<file path="config.mk">
export PLATFORM = asap7
export DESIGN_NAME = hazard_stall_ctrl_flat
export DESIGN_NICKNAME = d
export VERILOG_FILES = /design/src/rtl/hazard_stall_ctrl_pkg.sv /design/src/rtl/hazard_stall_ctrl_if.sv /design/src/rtl/hazard_stall_ctrl_muldiv_timer.sv /design/src/rtl/hazard_stall_ctrl.sv /design/src/flat_wrapper.sv
export SDC_FILE = /design/constraint.sdc
export NUM_CORES = 1
export LEC_CHECK = 0
export BUFFER_PORTS_ARGS = -buffer_cell BUFx2_ASAP7_75t_R
export CAP_MARGIN = 20
export CORE_MARGIN = 1
export CORE_UTILIZATION = 55
export CORNER = TC
export CTS_CLUSTER_DIAMETER = 25
export DETAILED_ROUTE_END_ITERATION = 8
export GPL_TIMING_DRIVEN = 0
export HOLD_SLACK_MARGIN = 5.0
export PLACE_DENSITY = 0.82
export SYNTH_ARGS = -nofsm -noshare
export SYNTH_HDL_FRONTEND = slang
export SYNTH_SLANG_ARGS = --single-unit
</file>
<file path="constraint.sdc">
# times in ps, capacitances in fF
create_clock -name clk -period 602 [get_ports clk]
set_input_delay 120.4 -clock clk [delete_from_list [all_inputs] [get_ports clk]]
set_output_delay 120.4 -clock clk [all_outputs]
set_load 5 [all_outputs]
</file>
<file path="src/rtl/hazard_stall_ctrl_pkg.sv">
// Shared types and defaults for the pipeline hazard/stall controller.
// Covers the register address width, FSM state encoding and mult/div latencies.
package hazard_stall_ctrl_pkg;

  localparam int RegAddrWidth = 5;
  localparam int MUL_LAT_DEF  = 4;
  localparam int DIV_LAT_DEF  = 8;
  localparam int CNT_W_DEF    = 32;

  typedef logic [RegAddrWidth-1:0] reg_addr_t;

  typedef enum logic {
    ST_IDLE = 1'b0,
    ST_BUSY = 1'b1
  } hz_state_e;

  // Timer only needs to hold DIV_LAT-1, the longest reload value.
  function automatic int timer_width(input int div_lat);
    return (div_lat > 1) ? $clog2(div_lat) : 1;
  endfunction

endpackage

</file>
<file path="src/rtl/hazard_stall_ctrl_if.sv">
// Bundle of ID/EX hazard inputs and the pipeline control outputs of hazard_stall_ctrl.
// The slave modport is the controller's view; master is the pipeline/driver view.
interface hazard_stall_ctrl_if
  import hazard_stall_ctrl_pkg::*;
#(
  parameter int CNT_W = CNT_W_DEF
) ();

  reg_addr_t        raddr_1_ID;
  reg_addr_t        raddr_2_ID;
  logic             use_1_ID;
  logic             use_2_ID;
  logic             reads_hilo_ID;
  logic             muldiv_ID;
  logic             is_div_ID;
  logic             MemOrAlu_EX;
  logic             WriteReg_EX;
  reg_addr_t        wdest_EX;
  logic             branch_taken_ID;
  logic             WriteReg_ID;
  logic             WriteMem_ID;
  logic             MemOrAlu_ID;

  logic             hold_PC;
  logic             hold_IF_ID;
  logic             hold_ID_EX;
  logic             bubble_ID_EX;
  logic             flush_IF_ID;
  logic             muldiv_busy;
  logic [CNT_W-1:0] stall_cnt;
  logic             WriteReg_ID_EX;
  logic             WriteMem_ID_EX;
  logic             MemOrAlu_ID_EX;

  modport slave (
    input  raddr_1_ID, raddr_2_ID, use_1_ID, use_2_ID, reads_hilo_ID,
           muldiv_ID, is_div_ID, MemOrAlu_EX, WriteReg_EX, wdest_EX,
           branch_taken_ID, WriteReg_ID, WriteMem_ID, MemOrAlu_ID,
    output hold_PC, hold_IF_ID, hold_ID_EX, bubble_ID_EX, flush_IF_ID,
           muldiv_busy, stall_cnt, WriteReg_ID_EX, WriteMem_ID_EX, MemOrAlu_ID_EX
  );

  modport master (
    output raddr_1_ID, raddr_2_ID, use_1_ID, use_2_ID, reads_hilo_ID,
           muldiv_ID, is_div_ID, MemOrAlu_EX, WriteReg_EX, wdest_EX,
           branch_taken_ID, WriteReg_ID, WriteMem_ID, MemOrAlu_ID,
    input  hold_PC, hold_IF_ID, hold_ID_EX, bubble_ID_EX, flush_IF_ID,
           muldiv_busy, stall_cnt, WriteReg_ID_EX, WriteMem_ID_EX, MemOrAlu_ID_EX
  );

endinterface

</file>
<file path="src/rtl/hazard_stall_ctrl_muldiv_timer.sv">
// Loadable down-counter tracking how long HI/LO stays pending after a mult/div enters EX.
// Load wins over decrement; the count parks at zero until reloaded.
module muldiv_timer #(
  parameter int W = 3
) (
  input  logic         clk,
  input  logic         rst_n,
  input  logic         i_load,
  input  logic [W-1:0] i_load_val,
  input  logic         i_dec,
  output logic         o_zero
);

  logic [W-1:0] r_count;

  always_ff @(posedge clk or negedge rst_n) begin
    if (!rst_n) begin
      r_count <= '0;
    end else if (i_load) begin
      r_count <= i_load_val;
    end else if (i_dec && (r_count != '0)) begin
      r_count <= r_count - 1'b1;
    end
  end

  assign o_zero = (r_count == '0);

endmodule

</file>
<file path="src/rtl/hazard_stall_ctrl.sv">
// Load-use and HI/LO hazard detection producing PC/IF_ID/ID_EX hold, bubble and flush controls.
// Also gates ID-stage control bits into ID_EX and keeps a saturating stall-cycle counter.
module hazard_stall_ctrl
  import hazard_stall_ctrl_pkg::*;
#(
  parameter int MUL_LAT = MUL_LAT_DEF,
  parameter int DIV_LAT = DIV_LAT_DEF,
  parameter int CNT_W   = CNT_W_DEF
) (
  input  logic               clk,
  input  logic               rst_n,
  hazard_stall_ctrl_if.slave bus
);

  localparam int              TMR_W    = timer_width(DIV_LAT);
  localparam logic [TMR_W-1:0] MUL_LOAD = TMR_W'(MUL_LAT - 1);
  localparam logic [TMR_W-1:0] DIV_LOAD = TMR_W'(DIV_LAT - 1);

  hz_state_e        r_state;
  logic             r_busy;
  logic [CNT_W-1:0] r_stall_cnt;

  reg_addr_t        w_src_addr [2];
  logic [1:0]       w_src_use;
  logic [1:0]       w_src_hit;
  logic             w_ld_use;
  logic             w_hilo_haz;
  logic             w_stall;
  logic             w_start;
  logic [TMR_W-1:0] w_load_val;
  logic             w_timer_zero;

  assign w_src_addr[0] = bus.raddr_1_ID;
  assign w_src_addr[1] = bus.raddr_2_ID;
  assign w_src_use[0]  = bus.use_1_ID;
  assign w_src_use[1]  = bus.use_2_ID;

  genvar gi;
  generate
    for (gi = 0; gi < 2; gi++) begin : g_src
      assign w_src_hit[gi] = w_src_use[gi] & (w_src_addr[gi] == bus.wdest_EX);
    end
  endgenerate

  // $zero is never really written, so a load targeting it cannot create a dependency.
  assign w_ld_use   = bus.MemOrAlu_EX & bus.WriteReg_EX & (bus.wdest_EX != '0) & (|w_src_hit);
  assign w_hilo_haz = r_busy & (bus.reads_hilo_ID | bus.muldiv_ID);
  assign w_stall    = w_ld_use | w_hilo_haz;

  // A stalled mult/div is not in EX yet, so it must not start the timer.
  assign w_start    = (r_state == ST_IDLE) & bus.muldiv_ID & ~w_stall;
  assign w_load_val = bus.is_div_ID ? DIV_LOAD : MUL_LOAD;

  muldiv_timer #(
    .W (TMR_W)
  ) u_timer (
    .clk        (clk),
    .rst_n      (rst_n),
    .i_load     (w_start),
    .i_load_val (w_load_val),
    .i_dec      (r_state == ST_BUSY),
    .o_zero     (w_timer_zero)
  );

  always_ff @(posedge clk or negedge rst_n) begin
    if (!rst_n) begin
      r_state <= ST_IDLE;
      r_busy  <= 1'b0;
    end else begin
      case (r_state)
        ST_IDLE: begin
          if (w_start) begin
            r_state <= ST_BUSY;
            r_busy  <= 1'b1;
          end
        end
        ST_BUSY: begin
          if (w_timer_zero) begin
            r_state <= ST_IDLE;
            r_busy  <= 1'b0;
          end
        end
        default: begin
          r_state <= ST_IDLE;
          r_busy  <= 1'b0;
        end
      endcase
    end
  end

  always_ff @(posedge clk or negedge rst_n) begin
    if (!rst_n) begin
      r_stall_cnt <= '0;
    end else if (w_stall && (r_stall_cnt != '1)) begin
      r_stall_cnt <= r_stall_cnt + 1'b1;
    end
  end

  assign bus.hold_PC        = w_stall;
  assign bus.hold_IF_ID     = w_stall;
  assign bus.hold_ID_EX     = 1'b0;
  assign bus.bubble_ID_EX   = w_stall;
  // A branch resolved in a stalled ID is re-evaluated once the stall clears.
  assign bus.flush_IF_ID    = bus.branch_taken_ID & ~w_stall;
  assign bus.muldiv_busy    = r_busy;
  assign bus.stall_cnt      = r_stall_cnt;

  assign bus.WriteReg_ID_EX = bus.WriteReg_ID & ~w_stall;
  assign bus.WriteMem_ID_EX = bus.WriteMem_ID & ~w_stall;
  assign bus.MemOrAlu_ID_EX = bus.MemOrAlu_ID & ~w_stall;

endmodule

</file>
<file path="src/flat_wrapper.sv">
// flat-port wrapper written by rule: the top's interface ports become plain ports
module hazard_stall_ctrl_flat import hazard_stall_ctrl_pkg::*;
#(
  parameter int MUL_LAT = MUL_LAT_DEF,
  parameter int DIV_LAT = DIV_LAT_DEF,
  parameter int CNT_W   = CNT_W_DEF
)
  (clk, rst_n, bus_raddr_1_ID, bus_raddr_2_ID, bus_use_1_ID, bus_use_2_ID, bus_reads_hilo_ID, bus_muldiv_ID, bus_is_div_ID, bus_MemOrAlu_EX, bus_WriteReg_EX, bus_wdest_EX, bus_branch_taken_ID, bus_WriteReg_ID, bus_WriteMem_ID, bus_MemOrAlu_ID, bus_hold_PC, bus_hold_IF_ID, bus_hold_ID_EX, bus_bubble_ID_EX, bus_flush_IF_ID, bus_muldiv_busy, bus_stall_cnt, bus_WriteReg_ID_EX, bus_WriteMem_ID_EX, bus_MemOrAlu_ID_EX);
  hazard_stall_ctrl_if #(.CNT_W(CNT_W)) bus_i ();
  input  logic clk;
  input  logic rst_n;
  input wire logic [$bits(bus_i.raddr_1_ID)-1:0] bus_raddr_1_ID;
  input wire logic [$bits(bus_i.raddr_2_ID)-1:0] bus_raddr_2_ID;
  input wire logic [$bits(bus_i.use_1_ID)-1:0] bus_use_1_ID;
  input wire logic [$bits(bus_i.use_2_ID)-1:0] bus_use_2_ID;
  input wire logic [$bits(bus_i.reads_hilo_ID)-1:0] bus_reads_hilo_ID;
  input wire logic [$bits(bus_i.muldiv_ID)-1:0] bus_muldiv_ID;
  input wire logic [$bits(bus_i.is_div_ID)-1:0] bus_is_div_ID;
  input wire logic [$bits(bus_i.MemOrAlu_EX)-1:0] bus_MemOrAlu_EX;
  input wire logic [$bits(bus_i.WriteReg_EX)-1:0] bus_WriteReg_EX;
  input wire logic [$bits(bus_i.wdest_EX)-1:0] bus_wdest_EX;
  input wire logic [$bits(bus_i.branch_taken_ID)-1:0] bus_branch_taken_ID;
  input wire logic [$bits(bus_i.WriteReg_ID)-1:0] bus_WriteReg_ID;
  input wire logic [$bits(bus_i.WriteMem_ID)-1:0] bus_WriteMem_ID;
  input wire logic [$bits(bus_i.MemOrAlu_ID)-1:0] bus_MemOrAlu_ID;
  output wire logic [$bits(bus_i.hold_PC)-1:0] bus_hold_PC;
  output wire logic [$bits(bus_i.hold_IF_ID)-1:0] bus_hold_IF_ID;
  output wire logic [$bits(bus_i.hold_ID_EX)-1:0] bus_hold_ID_EX;
  output wire logic [$bits(bus_i.bubble_ID_EX)-1:0] bus_bubble_ID_EX;
  output wire logic [$bits(bus_i.flush_IF_ID)-1:0] bus_flush_IF_ID;
  output wire logic [$bits(bus_i.muldiv_busy)-1:0] bus_muldiv_busy;
  output wire logic [$bits(bus_i.stall_cnt)-1:0] bus_stall_cnt;
  output wire logic [$bits(bus_i.WriteReg_ID_EX)-1:0] bus_WriteReg_ID_EX;
  output wire logic [$bits(bus_i.WriteMem_ID_EX)-1:0] bus_WriteMem_ID_EX;
  output wire logic [$bits(bus_i.MemOrAlu_ID_EX)-1:0] bus_MemOrAlu_ID_EX;
  assign bus_i.raddr_1_ID = bus_raddr_1_ID;
  assign bus_i.raddr_2_ID = bus_raddr_2_ID;
  assign bus_i.use_1_ID = bus_use_1_ID;
  assign bus_i.use_2_ID = bus_use_2_ID;
  assign bus_i.reads_hilo_ID = bus_reads_hilo_ID;
  assign bus_i.muldiv_ID = bus_muldiv_ID;
  assign bus_i.is_div_ID = bus_is_div_ID;
  assign bus_i.MemOrAlu_EX = bus_MemOrAlu_EX;
  assign bus_i.WriteReg_EX = bus_WriteReg_EX;
  assign bus_i.wdest_EX = bus_wdest_EX;
  assign bus_i.branch_taken_ID = bus_branch_taken_ID;
  assign bus_i.WriteReg_ID = bus_WriteReg_ID;
  assign bus_i.WriteMem_ID = bus_WriteMem_ID;
  assign bus_i.MemOrAlu_ID = bus_MemOrAlu_ID;
  assign bus_hold_PC = bus_i.hold_PC;
  assign bus_hold_IF_ID = bus_i.hold_IF_ID;
  assign bus_hold_ID_EX = bus_i.hold_ID_EX;
  assign bus_bubble_ID_EX = bus_i.bubble_ID_EX;
  assign bus_flush_IF_ID = bus_i.flush_IF_ID;
  assign bus_muldiv_busy = bus_i.muldiv_busy;
  assign bus_stall_cnt = bus_i.stall_cnt;
  assign bus_WriteReg_ID_EX = bus_i.WriteReg_ID_EX;
  assign bus_WriteMem_ID_EX = bus_i.WriteMem_ID_EX;
  assign bus_MemOrAlu_ID_EX = bus_i.MemOrAlu_ID_EX;
  hazard_stall_ctrl #(.MUL_LAT(MUL_LAT), .DIV_LAT(DIV_LAT), .CNT_W(CNT_W)) u_core (.clk(clk), .rst_n(rst_n), .bus(bus_i));
endmodule
</file>
==> run metrics <==
most frequent cells in the layout=BUFx2, INVx1, DFFASRHQNx1, TIEHIx1, OR3x1; routability cong.=0.557; min cycle time layout=473 ps; share of the synthesized area in the top cell type=0.459; Clock Sinks=37; Synth Flop Type=DFFASRHQNx1; CTS tree=done; clock skew=6.61 ps; Max-cap violations=0; most common cell after layout, fill and taps aside=BUFx2; core box area=53.9 um^2; WP data arrival=353 ps; Synth Register Bits=37; Worst Hold Class=reg -> reg; Detailed Route WL=548 um; Worst R2R Setup Slack=164 ps; Synth cell types=25; largest buffer count on any clock path=2; Die H=9.45 um; min-delay src=u_core.bus.stall_cnt[31]$_DFFE_PN0P_; dominant cell type by area after synthesis=DFFASRHQNx1; Synth Area per Inst=0.149 um^2; Hold Fails Final Rpt=0; HPWL after detailed placement=443 um; Critical R2R Launch=u_core.bus.stall_cnt[1]$_DFFE_PN0P_; final setup fails=0; slowest stage delay, CP=31 ps; RSZ-0062 raised after global routing=false; synthesized area=30.6 um^2; sequential share of the synthesized area=0.459; drt pass-1 iters=3; Setup CP Type=in -> out; hold_buf cts=0; setup TNS=0 ps; Setup Fix Bufs, Post-CTS=0; P_leak=29.4 nW; Ys Warns=1; worst vdd ir=1320 uV; cells after synthesis=205; DR DRC count=0; Slowest cell on crit path=OA21x2; Tightest Pin Transition=165 ps; CP Capture Type=primary output; hold_ws=57.0 ps; largest net degree at the start of global routing=38; Initial Util=0.567; total die area=89.4 um^2; layout cell share with drive strength beyond 1=0.392; Fillers=297; H-tree lvl count=2; Clk Latency, worst-skew pair=54 ps; clk slew on worst S/H paths=34 ps; Final nets=343; hold endpoint=u_core.bus.stall_cnt[31]$_DFFE_PN0P_; final worst slack=129 ps; Slew Limit Fails=0; num ports=69; Total Power=0.000240 W; root buf cell=BUFx2; first-pass GRT wire length=915 um; hold depth=1; # rows=27; Die Wd=9.45 um; Diodes inserted=0; post_cts resized=0; Pwr Density=6120 mW/mm^2; vias in the first global route=2137; startpoint types=primary input; Layout Utilization=0.727; cells on worst reg2reg path=9; worst slack at placement=129 ps; worst-path maximum fanout=6; Syn-to-layout area delta=28.3%; share of flip-flops with an asynchronous set or reset=1.00; top cells by area, synth=DFFASRHQNx1, XNOR2x2, XNOR2x1, OR3x1, INVx1; relative slew slack=0.484; total CTS buffers=5; total track usage=0.0795; # port buffers=67; vias=2171; Initial DRC Count=41; GR Overflow Total=0; most frequent cell on the critical path=BUFx2; antenna-violating nets left=0; Final period util=0.786; CP cell instances=BUFx2 -> XNOR2x2 -> AND4x1 -> AND3x1 -> OA21x2 -> NOR2x1 -> INVx1 -> BUFx2 -> BUFx2; Achievable Freq=2.11 GHz; worst r2r dst=u_core.bus.stall_cnt[7]$_DFFE_PN0P_; worst path required time=482 ps; DR vias/cell=5.87; routed length per instance=1.48 um; status=finished, final reports clean
## per-stage QoR
step	instances	area, um^2
after floorplan	241	32.1
after global placement	362	38.6
after detailed placement	362	38.6
after CTS	370	39.2
after global routing	370	39.2
final	370	39.2
## critical path: cells and delay by family
kind | cells | cell delay [ps]
compound gates | 1 | 31
xor+xnor | 1 | 29
buf+inv | 4 | 87
simple gates | 3 | 83
## layer usage
metal	vias to the layer above	wire length, um	GRT usage	share of wire
M7	-	0	0	0
M6	0	0	0	0
M5	0	46	0.0430	0.084
M4	52	59	0.0259	0.11
M3	144	259	0.154	0.47
M2	1150	183	0.168	0.33
M1	825	-	-	-
## area by class of cell
type / instances / area, um^2 / share of cell area
plain buffers: 8 / 0.700 / 0.0179
clock buffers: 6 / 0.437 / 0.0112
clock inverters: 2 / 0.175 / 0.00446
inverters: 37 / 1.62 / 0.0413
multi-input cells: 121 / 14.1 / 0.360
flip-flops and latches: 37 / 14.0 / 0.358
well taps: 54 / 1.57 / 0.0402
tie cells: 38 / 1.66 / 0.0424
repair buffers: 67 / 4.88 / 0.125
## state kept, by name (all words and copies together), names as in the netlist
name and cells:
u_core.u_timer.r_count 3, u_core.bus.stall_cnt 32, u_core.bus.muldiv_busy 1, u_core.r_state 1
## cell usage after synthesis, types with 2 or more instances
library cell	instances
OR2x2	4
INVx1	37
XNOR2x1	13
AO32x1	2
AO21x1	2
OR4x1	12
NAND2x1	3
BUFx3	3
AND4x1	2
DFFASRHQNx1	37
XNOR2x2	21
BUFx2	4
NOR2x1	5
OAI21x1	7
OA21x2	5
OR3x1	23
AND3x1	3
OR5x1	6
AND2x2	10
## kinds of logic (layout without fill, tap and decap cells)
family                    after synthesis  in the layout  synth area share
AOI/OAI and AO/OA                      18             18            0.0654
and+or+nand+nor                        69             69             0.212
xor gates and xnor gates               34             34             0.185
other                                   2             38           0.00286
buffers and inverters                  45            120            0.0759
DFF                                    37             37             0.459
## worst max-delay path by stage
stage	start	end	depth (start not counted)	slack [ps]
2_1_floorplan	bus_raddr_1_ID[4]	bus_hold_IF_ID	7	151
5_1_grt	bus_wdest_EX[4]	bus_hold_PC	9	117
4_1_cts	bus_wdest_EX[4]	bus_hold_IF_ID	9	129
3_5_place_dp	bus_wdest_EX[4]	bus_hold_IF_ID	9	129
3_3_place_gp	bus_wdest_EX[4]	bus_hold_PC	9	131
6_report	bus_wdest_EX[4]	bus_hold_IF_ID	9	129
## power by group
part	switching, W	internal (W)	leakage [nW]
Sequential	0.0000165	0.0000734	6.07
Clock	0.0000247	0.0000118	0.614
Combinational	0.0000652	0.0000484	22.7
Power figures use the tool's default switching activity.
